## config.mk

```make
export PLATFORM = ihp-sg13g2
export DESIGN_NAME = deser_link_ctrl
export DESIGN_NICKNAME = d
export VERILOG_FILES = /design/src/rtl/deser_pkg.sv /design/src/rtl/deser_sync_detect.sv /design/src/rtl/deser_link_ctrl.sv
export SDC_FILE = /design/constraint.sdc
export NUM_CORES = 1
export LEC_CHECK = 0
export ABC_AREA = 1
export BUFFER_PORTS_ARGS = -buffer_cell sg13g2_buf_4
export CAP_MARGIN = 20
export CORE_ASPECT_RATIO = 2
export CORE_UTILIZATION = 59
export DETAILED_ROUTE_END_ITERATION = 8
export GPL_TIMING_DRIVEN = 0
export PLACE_DENSITY = 0.82
export SLEW_MARGIN = 40
export SYNTH_ARGS = -nofsm -noshare
export SYNTH_HDL_FRONTEND = slang
export SYNTH_SLANG_ARGS = --single-unit
```

## constraint.sdc

```tcl
create_clock -name clk -period 1.4 [get_ports clk]
set_input_delay 0.07 -clock clk [delete_from_list [all_inputs] [get_ports clk]]
set_output_delay 0.07 -clock clk [all_outputs]
set_load 0.01 [all_outputs]
```

## src/rtl/deser_pkg.sv

```systemverilog
// Shared definitions for the LVDS DDR deserializer: link FSM states, default
// framing constants, and a small saturating-count helper.
package deser_pkg;

  typedef enum logic [1:0] {
    IDLE       = 2'd0,
    HUNT_ZEROS = 2'd1,
    HUNT_SYNC  = 2'd2,
    LOCKED     = 2'd3
  } link_state_e;

  localparam logic [7:0]  DEF_SYNC_WORD = 8'hA5;
  localparam int unsigned DEF_ZERO_LEN  = 10;

  // Preamble zero counter advances two bits per pair and pins at 255.
  function automatic logic [7:0] sat_add2(input logic [7:0] v);
    logic [8:0] sum;
    sum = {1'b0, v} + 9'd2;
    return sum[8] ? 8'hFF : sum[7:0];
  endfunction

endpackage

```

## src/rtl/deser_sync_detect.sv

```systemverilog
// Nine-bit receive shift register with both candidate byte windows (even and
// odd bit phase) and their sync-word compares, all taken from the post-shift value.
module deser_sync_detect
  import deser_pkg::*;
#(
  parameter logic [7:0] SYNC_WORD = DEF_SYNC_WORD
) (
  input  logic       clk,
  input  logic       reset_n,
  input  logic       shift_en,
  input  logic [1:0] in_data,
  output logic [7:0] w0,
  output logic [7:0] w1,
  output logic       match0,
  output logic       match1
);

  logic [8:0] sr_r;
  logic [8:0] sr_nxt_s;

  // Post-shift view: in_data[1] arrived first on the wire, so it lands above in_data[0].
  always_comb begin
    sr_nxt_s = {sr_r[6:0], in_data[1], in_data[0]};
  end

  assign w0     = sr_nxt_s[7:0];
  assign w1     = sr_nxt_s[8:1];
  assign match0 = (sr_nxt_s[7:0] == SYNC_WORD);
  assign match1 = (sr_nxt_s[8:1] == SYNC_WORD);

  // Shift register update.
  always_ff @(posedge clk) begin
    if (!reset_n) begin
      sr_r <= 9'd0;
    end else if (shift_en) begin
      sr_r <= sr_nxt_s;
    end else begin
      sr_r <= sr_r;
    end
  end

endmodule

```

## src/rtl/deser_link_ctrl.sv

```systemverilog
// Link-training and framing controller: finds the zero-run preamble and sync
// byte at either bit phase, then emits aligned payload bytes and polices sync.
module deser_link_ctrl
  import deser_pkg::*;
#(
  parameter int unsigned ZERO_LEN     = DEF_ZERO_LEN,
  parameter logic [7:0]  SYNC_WORD    = DEF_SYNC_WORD,
  parameter int unsigned FRAME_LEN    = 64,
  parameter int unsigned MAX_ERR      = 3,
  parameter int unsigned SYNC_TIMEOUT = 64
) (
  input  logic        clk,
  input  logic        reset_n,
  input  logic        en,
  input  logic        in_valid,
  input  logic [1:0]  in_data,
  output logic [7:0]  out_data,
  output logic        out_valid,
  output logic        frame_start,
  output logic        locked,
  output logic        sync_err,
  output logic [15:0] frame_cnt
);

  localparam logic [7:0] ZERO_LEN_C  = 8'(ZERO_LEN);
  localparam logic [7:0] FRAME_LEN_C = 8'(FRAME_LEN);
  localparam logic [3:0] MAX_ERR_C   = 4'(MAX_ERR);
  localparam logic [7:0] TMR_LAST_C  = 8'(SYNC_TIMEOUT - 1);

  link_state_e state_r, state_nxt_s;

  logic [7:0]  zero_cnt_r,    zero_cnt_nxt_s;
  logic [7:0]  sync_tmr_r,    sync_tmr_nxt_s;
  logic        phase_r,       phase_nxt_s;
  logic [1:0]  pair_cnt_r,    pair_cnt_nxt_s;
  logic [7:0]  byte_idx_r,    byte_idx_nxt_s;
  logic [3:0]  err_cnt_r,     err_cnt_nxt_s;
  logic [15:0] frame_cnt_r,   frame_cnt_nxt_s;
  logic [7:0]  out_data_r,    out_data_nxt_s;
  logic        out_valid_r,   out_valid_nxt_s;
  logic        frame_start_r, frame_start_nxt_s;
  logic        locked_r;
  logic        sync_err_r,    sync_err_nxt_s;

  logic        shift_en_s;
  logic [7:0]  w0_s, w1_s;
  logic        match0_s, match1_s;
  logic [7:0]  cur_byte_s;
  logic        cur_match_s;

  assign shift_en_s  = in_valid && (state_r != IDLE);
  assign cur_byte_s  = phase_r ? w1_s : w0_s;
  assign cur_match_s = phase_r ? match1_s : match0_s;

  deser_sync_detect #(
    .SYNC_WORD (SYNC_WORD)
  ) u_sync_detect (
    .clk      (clk),
    .reset_n  (reset_n),
    .shift_en (shift_en_s),
    .in_data  (in_data),
    .w0       (w0_s),
    .w1       (w1_s),
    .match0   (match0_s),
    .match1   (match1_s)
  );

  // State register.
  always_ff @(posedge clk) begin
    if (!reset_n) begin
      state_r <= IDLE;
    end else begin
      state_r <= state_nxt_s;
    end
  end

  // Next-state, counter and output decode; everything idles without in_valid.
  always_comb begin
    state_nxt_s       = state_r;
    zero_cnt_nxt_s    = zero_cnt_r;
    sync_tmr_nxt_s    = sync_tmr_r;
    phase_nxt_s       = phase_r;
    pair_cnt_nxt_s    = pair_cnt_r;
    byte_idx_nxt_s    = byte_idx_r;
    err_cnt_nxt_s     = err_cnt_r;
    frame_cnt_nxt_s   = frame_cnt_r;
    out_data_nxt_s    = out_data_r;
    out_valid_nxt_s   = 1'b0;
    frame_start_nxt_s = 1'b0;
    sync_err_nxt_s    = sync_err_r;

    if (!en) begin
      state_nxt_s    = IDLE;
      sync_err_nxt_s = 1'b0;
    end else if (in_valid) begin
      case (state_r)
        IDLE: begin
          state_nxt_s    = HUNT_ZEROS;
          zero_cnt_nxt_s = 8'd0;
        end
        HUNT_ZEROS: begin
          if (in_data == 2'b00) begin
            zero_cnt_nxt_s = sat_add2(zero_cnt_r);
          end else if (zero_cnt_r >= ZERO_LEN_C) begin
            state_nxt_s    = HUNT_SYNC;
            sync_tmr_nxt_s = 8'd0;
          end else begin
            zero_cnt_nxt_s = 8'd0;
          end
        end
        HUNT_SYNC: begin
          if (match0_s || match1_s) begin
            // Even phase wins when both windows hold the sync word.
            state_nxt_s     = LOCKED;
            phase_nxt_s     = !match0_s;
            pair_cnt_nxt_s  = 2'd0;
            byte_idx_nxt_s  = 8'd1;
            err_cnt_nxt_s   = 4'd0;
            frame_cnt_nxt_s = frame_cnt_r + 16'd1;
          end else if (sync_tmr_r == TMR_LAST_C) begin
            state_nxt_s    = HUNT_ZEROS;
            zero_cnt_nxt_s = 8'd0;
          end else begin
            sync_tmr_nxt_s = sync_tmr_r + 8'd1;
          end
        end
        LOCKED: begin
          pair_cnt_nxt_s = pair_cnt_r + 2'd1;
          if (pair_cnt_r != 2'd3) begin
            byte_idx_nxt_s = byte_idx_r;
          end else if (byte_idx_r == 8'd0) begin
            byte_idx_nxt_s = 8'd1;
            if (cur_match_s) begin
              err_cnt_nxt_s   = 4'd0;
              frame_cnt_nxt_s = frame_cnt_r + 16'd1;
            end else begin
              // Flywheel through isolated misses; give up after MAX_ERR in a row.
              err_cnt_nxt_s  = err_cnt_r + 4'd1;
              sync_err_nxt_s = 1'b1;
              if ((err_cnt_r + 4'd1) == MAX_ERR_C) begin
                state_nxt_s    = HUNT_ZEROS;
                zero_cnt_nxt_s = 8'd0;
              end else begin
                state_nxt_s = LOCKED;
              end
            end
          end else begin
            out_data_nxt_s    = cur_byte_s;
            out_valid_nxt_s   = 1'b1;
            frame_start_nxt_s = (byte_idx_r == 8'd1);
            byte_idx_nxt_s    = (byte_idx_r == FRAME_LEN_C) ? 8'd0 : (byte_idx_r + 8'd1);
          end
        end
        default: begin
          state_nxt_s = IDLE;
        end
      endcase
    end else begin
      state_nxt_s = state_r;
    end
  end

  // Datapath counters and registered outputs.
  always_ff @(posedge clk) begin
    if (!reset_n) begin
      zero_cnt_r    <= 8'd0;
      sync_tmr_r    <= 8'd0;
      phase_r       <= 1'b0;
      pair_cnt_r    <= 2'd0;
      byte_idx_r    <= 8'd0;
      err_cnt_r     <= 4'd0;
      frame_cnt_r   <= 16'd0;
      out_data_r    <= 8'd0;
      out_valid_r   <= 1'b0;
      frame_start_r <= 1'b0;
      locked_r      <= 1'b0;
      sync_err_r    <= 1'b0;
    end else begin
      zero_cnt_r    <= zero_cnt_nxt_s;
      sync_tmr_r    <= sync_tmr_nxt_s;
      phase_r       <= phase_nxt_s;
      pair_cnt_r    <= pair_cnt_nxt_s;
      byte_idx_r    <= byte_idx_nxt_s;
      err_cnt_r     <= err_cnt_nxt_s;
      frame_cnt_r   <= frame_cnt_nxt_s;
      out_data_r    <= out_data_nxt_s;
      out_valid_r   <= out_valid_nxt_s;
      frame_start_r <= frame_start_nxt_s;
      locked_r      <= (state_nxt_s == LOCKED);
      sync_err_r    <= sync_err_nxt_s;
    end
  end

  assign out_data    = out_data_r;
  assign out_valid   = out_valid_r;
  assign frame_start = frame_start_r;
  assign locked      = locked_r;
  assign sync_err    = sync_err_r;
  assign frame_cnt   = frame_cnt_r;

endmodule

```

==> run metrics, run 1 <==
Final Skew 0.00835 ns; Post-Place Cell Area 7420 sq um; Cell Area, Synth 6400 sq um; CP Launch Type register; CP endpoint kind register; post-synthesis sequential area ratio 51.3%; YS warnings 1; Crit path largest cell delay 0.20 ns; unrepaired setup endpoints after global routing yes; Final Hold Vio Count 0; cell mode on critical path nor3_2; Max-Cap Viols 0; Vias per Instance 5.84; die area 19800 sq um; ratio of cells with drive above 1 in the final layout 22.1%; drt first pass iters 5; Die Y-Extent 182 microns; max_slew headroom 88.3%; I/O pin cnt 34; via count 3653; die width 109 microns; Final setup viols 5; Crit path arrival time 1.61 ns; tap cells 0; worst path cell trace nor2_1 > inv_2 > nor3_2 > nor2_2 > nor2_2 > nand2_2 > buf_8 > inv_2 > nand2_2 > nor3_2 > nor2_1 > nor3_2; failing checks fanout limit, setup timing; initial antenna violation count 0; Metal2 WL 8.63 mm; DR iter-0 viols 382; number of buffers added on ports 32; CTS tree done; crit path max fanout 5; fin. max-slew vios 0; DR WL Metal4 1.16 mm; min-delay worst type in2reg; Final Cycle Share 104%; All-Layer GR Usage 9.47%; CTS Buffer Depth 2; Mapped Cells 446; Detail Placement HPWL 9.23 mm; library cells used by synthesis 27; largest net degree at the start of global routing 17; PwrDens 591 nW/um^2; pre-CTS setup slack -0.179 ns; Worst EP required 1.56 ns; Synth-to-Final Area Change 38.1%; WL Metal3 4.53 mm; Initial Util 61.1%; worst vdd ir 0.00932 V; status finished with violations; leakage 170 nW; Synth Flop Type dfrbpq_1; Slew @ Worst Pin 0.295 ns; slowest stage cell, crit path dfrbpq_1; DR DRC count 0; routed wire length 14.3 mm; f_max 688 MHz; Final min period 1.45 ns; setup ws final -0.0529 ns; FP Rows 38; worst skew pair latency 0.29 ns; Fill cells 386; nets 620; final instance area 8840 sq um; Mapped Avg Cell Area 14.4 sq um; CTS H-tree depth 4; CTS root buf buf_8; GRT overflow 0; Detail Route Antenna Nets 0; first-pass GRT wire length 20.8 mm; WL/cell 22.9 microns; Routability Congestion 0.460; critical path type reg2reg; core box area 10500 sq um; clk sink count 67; Ant. Diodes 0; max-fanout violation count 1; number of global-route vias before repair 3261; Num CTS Buffers 17; Seq cells post-synth 67; Reg clk slew, reported paths 0.03 ns
[layer usage]
metal / part of all wire, % / global-route usage [%] / up-vias
Metal1: - / - / 1790
Metal5: 0.042 / 0 / -
Metal4: 8.1 / 0.557 / 2
Metal2: 60 / 29.8 / 1666
Metal3: 32 / 10.4 / 195
[worst paths after layout]
kind            startpoint               endpoint  slack [ns]  cells after the start
max          byte_idx_r[0]           frame_cnt[9]       -0.05                     12
min             in_data[0]  u_sync_detect.sr_r[0]        0.01                      3
max reg2reg  byte_idx_r[0]           frame_cnt[9]       -0.05                     12
min reg2reg  sync_tmr_r[4]          sync_tmr_r[4]        0.29                      2
[flip-flops by register name (all words and copies together), names as in the netlist]
signal and cells:
byte_idx_r 8, err_cnt_r 4, frame_cnt 16, frame_start 1, locked 1, out_data 8
out_valid 1, pair_cnt_r 2, phase_r 1, state_r 2, sync_err 1, sync_tmr_r 8
u_sync_detect.sr_r 7, zero_cnt_r 7
[placed cells by master (no fill, tap or decap), types with 3 or more instances in the layout]
master	netlist	layout
a21oi_1	52	52
and2_1	3	3
buf_1	11	52
buf_16	0	16
buf_2	0	5
buf_4	0	32
buf_8	0	4
dfrbpq_1	67	54
dfrbpq_2	0	13
inv_1	57	56
inv_2	3	15
nand2_1	43	32
nand2_2	5	16
nand2b_1	6	6
nand3_1	17	17
nand4_1	3	3
nor2_1	74	62
nor2_2	4	16
nor2b_1	11	9
nor2b_2	1	3
nor3_1	43	32
nor3_2	3	14
nor4_1	5	5
o21ai_1	24	24
tiehi	1	67
xnor2_1	7	7
[synthesized netlist by cell type (5+ instances only)]
library cell	instances	area, sq um
buf_1	11	79.8
nand2b_1	6	54.4
nor2_1	74	537
nand2_2	5	54.4
nand3_1	17	154
nor3_1	43	390
o21ai_1	24	218
dfrbpq_1	67	3280
xnor2_1	7	102
nor4_1	5	54.4
inv_1	57	310
nand2_1	43	312
nor2b_1	11	99.8
a21oi_1	52	472
[cells by family (layout without fill, tap and decap cells)]
family	count (synthesis)	count (layout)	synth area share, %
other cells	1	67	0.113
buf+inv	71	184	6.43
flops	67	67	51.3
xor+xnor	7	7	1.59
compound gates	80	80	11.6
simple gates	220	220	29.0
[stage by stage]
step | power (W) | TNS, ns | util (%) | cells | hold slack, ns
after global routing | 0.00533 | -1.92 | 84.3 | 625 | 0.0112
after floorplan | 0.00272 | 0 | - | 512 | 0.180
after global placement | 0.00275 | -0.700 | 70.1 | 544 | 0.274
final | 0.00522 | -0.120 | 84.3 | 625 | 0.0106
after CTS | 0.00520 | -0.0284 | 80.2 | 595 | 0.000692
after detailed placement | 0.00276 | -2.44 | 70.8 | 555 | 0.281
[worst max-delay path, delay by kind of cell, from the launching register on]
kind | cells | cell delay [ns]
flip-flops | 1 | 0.20
AND/OR/NAND/NOR | 9 | 0.87
buffers and inverters | 3 | 0.24
[power breakdown]
| part | switching [W] | total (W) | internal, W |
|---|---|---|---|
| Clock | 0.000714 | 0.00245 | 0.00173 |
| Combinational | 0.0000997 | 0.000144 | 0.0000442 |
| Sequential | 0.0000127 | 0.00263 | 0.00262 |
[layout make-up]
cell class | instances | area (sq um) | share of cell area, %
clock inverter | 13 | 70.8 | 0.801
tie | 67 | 486 | 5.50
sequential | 67 | 3310 | 37.4
clock buffer | 17 | 749 | 8.48
inverter | 60 | 365 | 4.13
timing repair buffer | 83 | 911 | 10.3
multi-input combinational | 307 | 2870 | 32.5
buffer | 11 | 79.8 | 0.903
[what timing repair did]
| item | 4_1_cts | 5_1_grt |
|---|---|---|
| setup buffers | 8 | 31 |
| setup endpoints to repair | 30 | 39 |
| hold endpoints to repair | 3 | 0 |
| gates resized for setup | 18 | 58 |
| hold buffers | 2 | 0 |
| pin swaps | 5 | 22 |
Note: power is estimated with default switching activity, not from simulation.
==> run 2: changes to the inputs <==
REMOVE_ABC_BUFFERS = 1   (was unset)
SLEW_MARGIN = unset   (was 40)
SYNTH_HIERARCHICAL = 1   (was unset)
==> run 2 against run 1 <==
Final cell count increased by 4.5%. Via count increased by 9.4%. Critical path depth increased by 3. Critical endpoint is now frame_cnt[15]. Synthesized cell count decreased by 1.8%. Global-route usage increased by 0.55 points. Highest routed layer is now Metal4. The flow still finishes with violations (fanout limit, setup timing). Flip-flop and latch count unchanged. Largest power group unchanged.
==> run metrics, run 2 <==
nets 648 (was 620); hold path depth 4 (was 3); die width 109 microns (about the same); Ant. Diodes 0 (unchanged); min-delay worst type in2reg (unchanged); slowest stage cell, crit path dfrbpq_2 (was dfrbpq_1); Detail Placement HPWL 8.53 mm (was 9.23 mm); total placed cells including tap cells 530 (was 555); Fill cells 267 (was 386); RR Endpoint frame_cnt[15] (was frame_cnt[9]); Worst EP required 1.57 ns (was 1.56 ns); Post-Layout Cell Count 653 (was 625); Post-Place Cell Area 7390 sq um (was 7420 sq um); top cells by count, synth nor2_1 (73), dfrbpq_1 (67), nor3_1 (40) (was nor2_1 (74), dfrbpq_1 (67), inv_1 (57)); fin. max-slew vios 0 (unchanged); number of buffers added on ports 33 (was 32); worst path bufs/invs 4 (was 3); Num CTS Buffers 17 (unchanged); CTS tree done (unchanged); Crit path largest cell delay 0.22 ns (was 0.20 ns); commonest non-fill, non-tap cell in the layout buf_1 (was tiehi); f_max 551 MHz (was 688 MHz); largest net degree at the start of global routing 17 (unchanged); Hold EP out_data[0] (was u_sync_detect.sr_r[0]); max_slew headroom 77.0% (was 88.3%); HP Start in_data[0] (unchanged); Synth Flop Type dfrbpq_1 (unchanged); sequential cell area 3300 sq um (was 3310 sq um); most frequent cell after synthesis nor2_1 (unchanged); Reg clk slew, reported paths 0.03 ns (about the same); unrepaired setup endpoints after global routing yes (unchanged); Final Cycle Share 130% (was 104%); ratio of cells with drive above 1 in the final layout 31.1% (was 22.1%); worst skew pair latency 0.30 ns (was 0.29 ns); Final Hold Vio Count 0 (unchanged); post-synthesis sequential area ratio 50.5% (was 51.3%); CTS root buf buf_8 (unchanged); CP Launch Type register (unchanged); footprint of the multi-input gates 3050 sq um (was 2870 sq um); number of global-route vias before repair 3402 (was 3261); crit path max fanout 5 (unchanged); FF-to-FF setup slack -0.42 ns (was -0.05 ns); Final Skew 0.0116 ns (was 0.00835 ns); Seq cells post-synth 67 (unchanged); YS warnings 4 (was 1); Routability Congestion 0.490 (was 0.460); leakage 165 nW (was 170 nW); Metal2 WL 9.88 mm (was 8.63 mm); Synth-to-Final Area Change 47.1% (was 38.1%); CP endpoint kind register (unchanged); routed wire length 17.6 mm (was 14.3 mm); failing checks fanout limit, setup timing (unchanged); CTS Buffer Depth 2 (unchanged); Detail Route Antenna Nets 0 (unchanged); Die Y-Extent 183 microns (was 182 microns); All-Layer GR Usage 10.0% (was 9.47%); Mapped Avg Cell Area 14.8 sq um (was 14.4 sq um); die area 20000 sq um (was 19800 sq um); clk sink count 67 (unchanged); tap cells 0 (unchanged); first-pass GRT wire length 21.7 mm (was 20.8 mm); Max-Cap Viols 0 (unchanged); core box area 10600 sq um (was 10500 sq um); worst reg2reg startpoint u_sync_detect/sr_r[0] (was byte_idx_r[0]); GRT overflow 0 (unchanged); I/O pin cnt 34 (unchanged); final instance area 9560 sq um (was 8840 sq um); most frequent cells in the layout buf_1 (68), tiehi (67), dfrbpq_1 (58) (was tiehi (67), nor2_1 (62), inv_1 (56)); Vias per Instance 6.12 (was 5.84); worst vdd ir 0.0109 V (was 0.00932 V); hold_ws 0.0730 ns (was 0.0106 ns); max-fanout violation count 1 (unchanged); status finished with violations (unchanged); initial antenna violation count 0 (unchanged); Mapped Cells 438 (was 446); CP top delay family simple AND/OR/NAND/NOR gates (unchanged); Final setup viols 51 (was 5); DR WL Metal4 2.18 mm (was 1.16 mm); worst path cell trace nand2_2 > inv_2 > nand2_2 > nor2_2 > buf_2 > o21ai_1 > buf_1 > nand2_1 > nand4_1 > buf_2 > nor3_2 > nand2_2 > nor2b_2 > nand3_1 > nor2b_1 (was nor2_1 > inv_2 > nor3_2 > nor2_2 > nor2_2 > nand2_2 > buf_8 > inv_2 > nand2_2 > nor3_2 > nor2_1 > nor3_2); DR DRC count 0 (unchanged); WL/cell 26.9 microns (was 22.9 microns); Slew @ Worst Pin 0.577 ns (was 0.295 ns); ranking of synthesized cells by area dfrbpq_1 (51%), nor2_1 (8.2%), nor3_1 (5.6%), a21oi_1 (5.0%), nand2_1 (3.4%) (was dfrbpq_1 (51%), nor2_1 (8.4%), a21oi_1 (7.4%), nor3_1 (6.1%), nand2_1 (4.9%)); FP Rows 38 (unchanged); drt first pass iters 5 (unchanged); Crit path arrival time 1.99 ns (was 1.61 ns); WL Metal3 5.50 mm (was 4.53 mm); max reg flops 16 (unchanged); Final min period 1.82 ns (was 1.45 ns); critical path type reg2reg (unchanged); via count 3996 (was 3653); Initial Util 61.2% (was 61.1%); top layer in use Metal4 (was Metal5); share of the synthesized area in the top cell type 50.5% (was 51.3%); DR iter-0 viols 324 (was 382); setup ws final -0.416 ns (was -0.0529 ns); cell mode on critical path nand2_2 (was nor3_2); PwrDens 558 nW/um^2 (was 591 nW/um^2); CTS H-tree depth 4 (unchanged); library cells used by synthesis 31 (was 27); R2R depth 15 (was 12); Cell Area, Synth 6500 sq um (was 6400 sq um); post-synth top area cell dfrbpq_1 (unchanged)
==> run 2: changes by cell type in the layout (fill, tap and decap cells not counted), moves of 8 or more <==
cell	change
nand2_1	-8
nor3_2	+16
nor2b_1	+11
nor2_2	+20
nor3_1	-13
a21oi_1	-20
inv_1	-14
buf_1	+16
buf_2	+12
==> run 2: final cells by class <==
class                      count  share of cell area (%)
clock inverter                13                   0.740
clock buffer                  17                    7.84
multi-input combinational    305                    31.9
timing repair buffer         139                    16.7
sequential                    67                    34.5
tie                           67                    5.09
inverter                      45                    3.28
==> run 2: power breakdown <==
| group | internal [W] | switching (W) |
|---|---|---|
| Combinational | 0.0000812 | 0.000144 |
| Clock | 0.00174 | 0.000724 |
| Sequential | 0.00263 | 0.0000186 |
| Total | 0.00444 | 0.000886 |
==> run 2: worst reg2reg max path, delay by kind of cell (launching register included) <==
kind	cells	stage delay (ns)
simple gates	10	0.99
flops	1	0.22
compound gates	1	0.10
buf+inv	4	0.39
==> run 2: how the worst max path moves through the flow <==
stage	slack, ns	depth (start not counted)	start	end
6_report	-0.42	15	u_sync_detect/sr_r[0]	frame_cnt[15]
5_1_grt	-0.54	15	u_sync_detect/sr_r[0]	frame_cnt[15]
4_1_cts	-0.13	14	u_sync_detect/sr_r[4]	frame_cnt[15]
3_5_place_dp	-0.65	16	u_sync_detect/sr_r[3]	out_data[2]
3_3_place_gp	-0.37	14	u_sync_detect/sr_r[3]	frame_cnt[13]
2_1_floorplan	-0.09	14	u_sync_detect/sr_r[0]	frame_cnt[13]
==> run 2: cells by family after synthesis <==
family / synth area share, %
compound gates: 9.07
simple gates: 32.7
xor+xnor: 0.893
other cells: 0.223
buf+inv: 6.62
flops: 50.5
==> run 2: through the flow <==
stage / util (%) / setup TNS, ns / power [W] / worst slack [ns]
floorplan: - / -0.308 / 0.00276 / -0.0897
global placement: 68.7 / -10.01 / 0.00280 / -0.369
detailed placement: 69.6 / -13.51 / 0.00281 / -0.646
CTS: 85.6 / -1.34 / 0.00529 / -0.129
global route: 90.0 / -15.88 / 0.00546 / -0.538
finish: 90.0 / -10.87 / 0.00533 / -0.416
==> run 2: timing repair <==
action,4_1_cts,5_1_grt
endpoints found under the setup margin,50,55
pin swaps,27,49
endpoints found under the hold margin,3,0
hold buffers,5,0
setup buffers,113,42
gates resized for setup,51,68
==> run 2: per-layer routing <==
layer	vias up	track usage [%]
Metal4	0	1.28
Metal3	312	11.0
Metal5	-	0
Metal2	1849	30.9
Metal1	1835	-
==> run 3: changes to the inputs <==
SYNTH_HIERARCHICAL = unset   (was 1)
==> run 3 against run 2 <==
The run still ends with fanout limit, setup timing unresolved. Via count is 10% lower. Final cell count shrank 2.6%. First-iteration DRC count fell by 2.5%. Combinational power is 32% lower. Total power down 2.3%. Register-to-register slack gained 0.30 ns. Count of clock-buffer cells in the layout unchanged.
==> run metrics, run 3 (synthesized netlist as in run 1, its figures left out) <==
hold_ws 0.0586 ns (was 0.0730 ns); Metal2 WL 8.19 mm (was 9.88 mm); Die Y-Extent 182 microns (was 183 microns); FP Rows 38 (unchanged); DR DRC count 0 (unchanged); Synth-to-Final Area Change 42.0% (was 47.1%); min-delay worst type in2reg (unchanged); largest net degree at the start of global routing 17 (unchanged); fin. max-slew vios 0 (unchanged); setup ws final -0.112 ns (was -0.416 ns); CTS root buf buf_8 (unchanged); Worst EP required 1.55 ns (was 1.57 ns); GRT overflow 0 (unchanged); crit path max fanout 6 (was 5); total placed cells including tap cells 551 (was 530); nets 631 (was 648); DR WL Metal4 1.45 mm (was 2.18 mm); final instance area 9090 sq um (was 9560 sq um); Detail Placement HPWL 8.74 mm (was 8.53 mm); worst vdd ir 0.0195 V (was 0.0109 V); core box area 10500 sq um (was 10600 sq um); first-pass GRT wire length 20.7 mm (was 21.7 mm); ratio of cells with drive above 1 in the final layout 24.8% (was 31.1%); leakage 163 nW (was 165 nW); hold path depth 3 (was 4); worst skew pair latency 0.29 ns (was 0.30 ns); DR iter-0 viols 316 (was 324); number of global-route vias before repair 3314 (was 3402); Final Hold Vio Count 0 (unchanged); Slew @ Worst Pin 0.343 ns (was 0.577 ns); max_slew headroom 86.3% (was 77.0%); Final Cycle Share 108% (was 130%); R2R depth 8 (was 15); die area 19800 sq um (was 20000 sq um); clk sink count 67 (unchanged); Ant. Diodes 0 (unchanged); Initial Util 61.1% (was 61.2%); CTS H-tree depth 4 (unchanged); Post-Place Cell Area 7400 sq um (was 7390 sq um); via count 3598 (was 3996); initial antenna violation count 0 (unchanged); setup TNS -1.43 ns (was -10.87 ns); Detail Route Antenna Nets 0 (unchanged); CTS tree done (unchanged); most frequent cells in the layout tiehi (67), inv_1 (61), dfrbpq_1 (58) (was buf_1 (68), tiehi (67), dfrbpq_1 (58)); WL Metal3 4.51 mm (was 5.50 mm); WL/cell 22.2 microns (was 26.9 microns); pre-CTS setup slack -0.206 ns (was -0.646 ns); Num CTS Buffers 17 (unchanged); Max-Cap Viols 0 (unchanged); failing checks fanout limit, setup timing (unchanged); CP Launch Type register (unchanged); commonest non-fill, non-tap cell in the layout tiehi (was buf_1); PwrDens 573 nW/um^2 (was 558 nW/um^2); drt first pass iters 5 (unchanged); Final setup viols 19 (was 51); Vias per Instance 5.66 (was 6.12); status finished with violations (unchanged); Routability Congestion 0.474 (was 0.490); Reg clk slew, reported paths 0.03 ns (about the same); Final min period 1.51 ns (was 1.82 ns); tap cells 0 (unchanged); max-fanout violation count 1 (unchanged); max reg flops 16 (unchanged); Final Skew 0.00614 ns (was 0.0116 ns); routed wire length 14.1 mm (was 17.6 mm); CP endpoint kind register (unchanged); f_max 661 MHz (was 551 MHz); number of buffers added on ports 33 (unchanged); Crit path arrival time 1.67 ns (was 1.99 ns); critical path type reg2reg (unchanged); Post-Layout Cell Count 636 (was 653); die width 109 microns (about the same); I/O pin cnt 34 (unchanged); unrepaired setup endpoints after global routing yes (unchanged); CTS Buffer Depth 2 (unchanged); All-Layer GR Usage 9.44% (was 10.0%)
run 3: changes by cell type in the layout (fill, tap and decap cells not counted), moves of 4 or more:
cell / delta
inv_1: +19
nor3_2: -15
a21oi_1: +14
buf_1: -14
nor2b_1: -13
nor3_1: +12
buf_2: -11
nor2_2: -10
buf_8: -7
nand2_1: +7
nand3_1: +6
nor4_2: +4
run 3: final timing paths:
check	slack (ns)	endpoint	from
setup reg to reg	-0.11	zero_cnt_r[4]	zero_cnt_r[1]
hold reg to reg	0.29	pair_cnt_r[1]	pair_cnt_r[1]
hold / removal	0.06	locked	in_valid
setup / recovery	-0.11	zero_cnt_r[4]	zero_cnt_r[1]
run 3: routing by layer:
layer / share of wire, % / up-vias / track usage (%)
Metal3: 32 / 186 / 10.4
Metal5: 0.0071 / - / 0
Metal4: 10 / 2 / 0.436
Metal1: - / 1821 / -
Metal2: 58 / 1589 / 29.7
run 3: per-stage QoR:
step	total power, W	utilization (%)
6_report	0.00521	86.7
5_1_grt	0.00533	86.7
4_1_cts	0.00519	82.6
3_5_place_dp	0.00276	70.6
3_3_place_gp	0.00275	69.5
2_1_floorplan	0.00271	-
run 3: critical path, stage by stage, from the launching register on:
cell	delay (ns)
dfrbpq_1	0.26
nand3_1	0.23
nor2_1	0.17
nand2_1	0.15
nor2_1	0.16
nand2_2	0.13
a21oi_1	0.11
nor3_2	0.08
nor3_2	0.08
run 3: cell type report:
cell class,count,area [sq um]
timing repair buffer,105,1140
tie,67,486
clock buffer,17,749
multi-input combinational,307,2990
sequential,67,3300
clock inverter,13,70.8
inverter,60,359
fill,346,1390
run 3: power by group:
part	switching [W]	internal, W	total (W)
Clock	0.000692	0.00173	0.00243
Combinational	0.000103	0.0000511	0.000154
Sequential	0.0000134	0.00261	0.00263
run 3: repair_timing:
action	CTS	global route
pin swaps	12	24
hold buffers	4	1
gates resized for setup	31	70
endpoints found under the hold margin	6	1
setup buffers	35	26
endpoints found under the setup margin	34	45
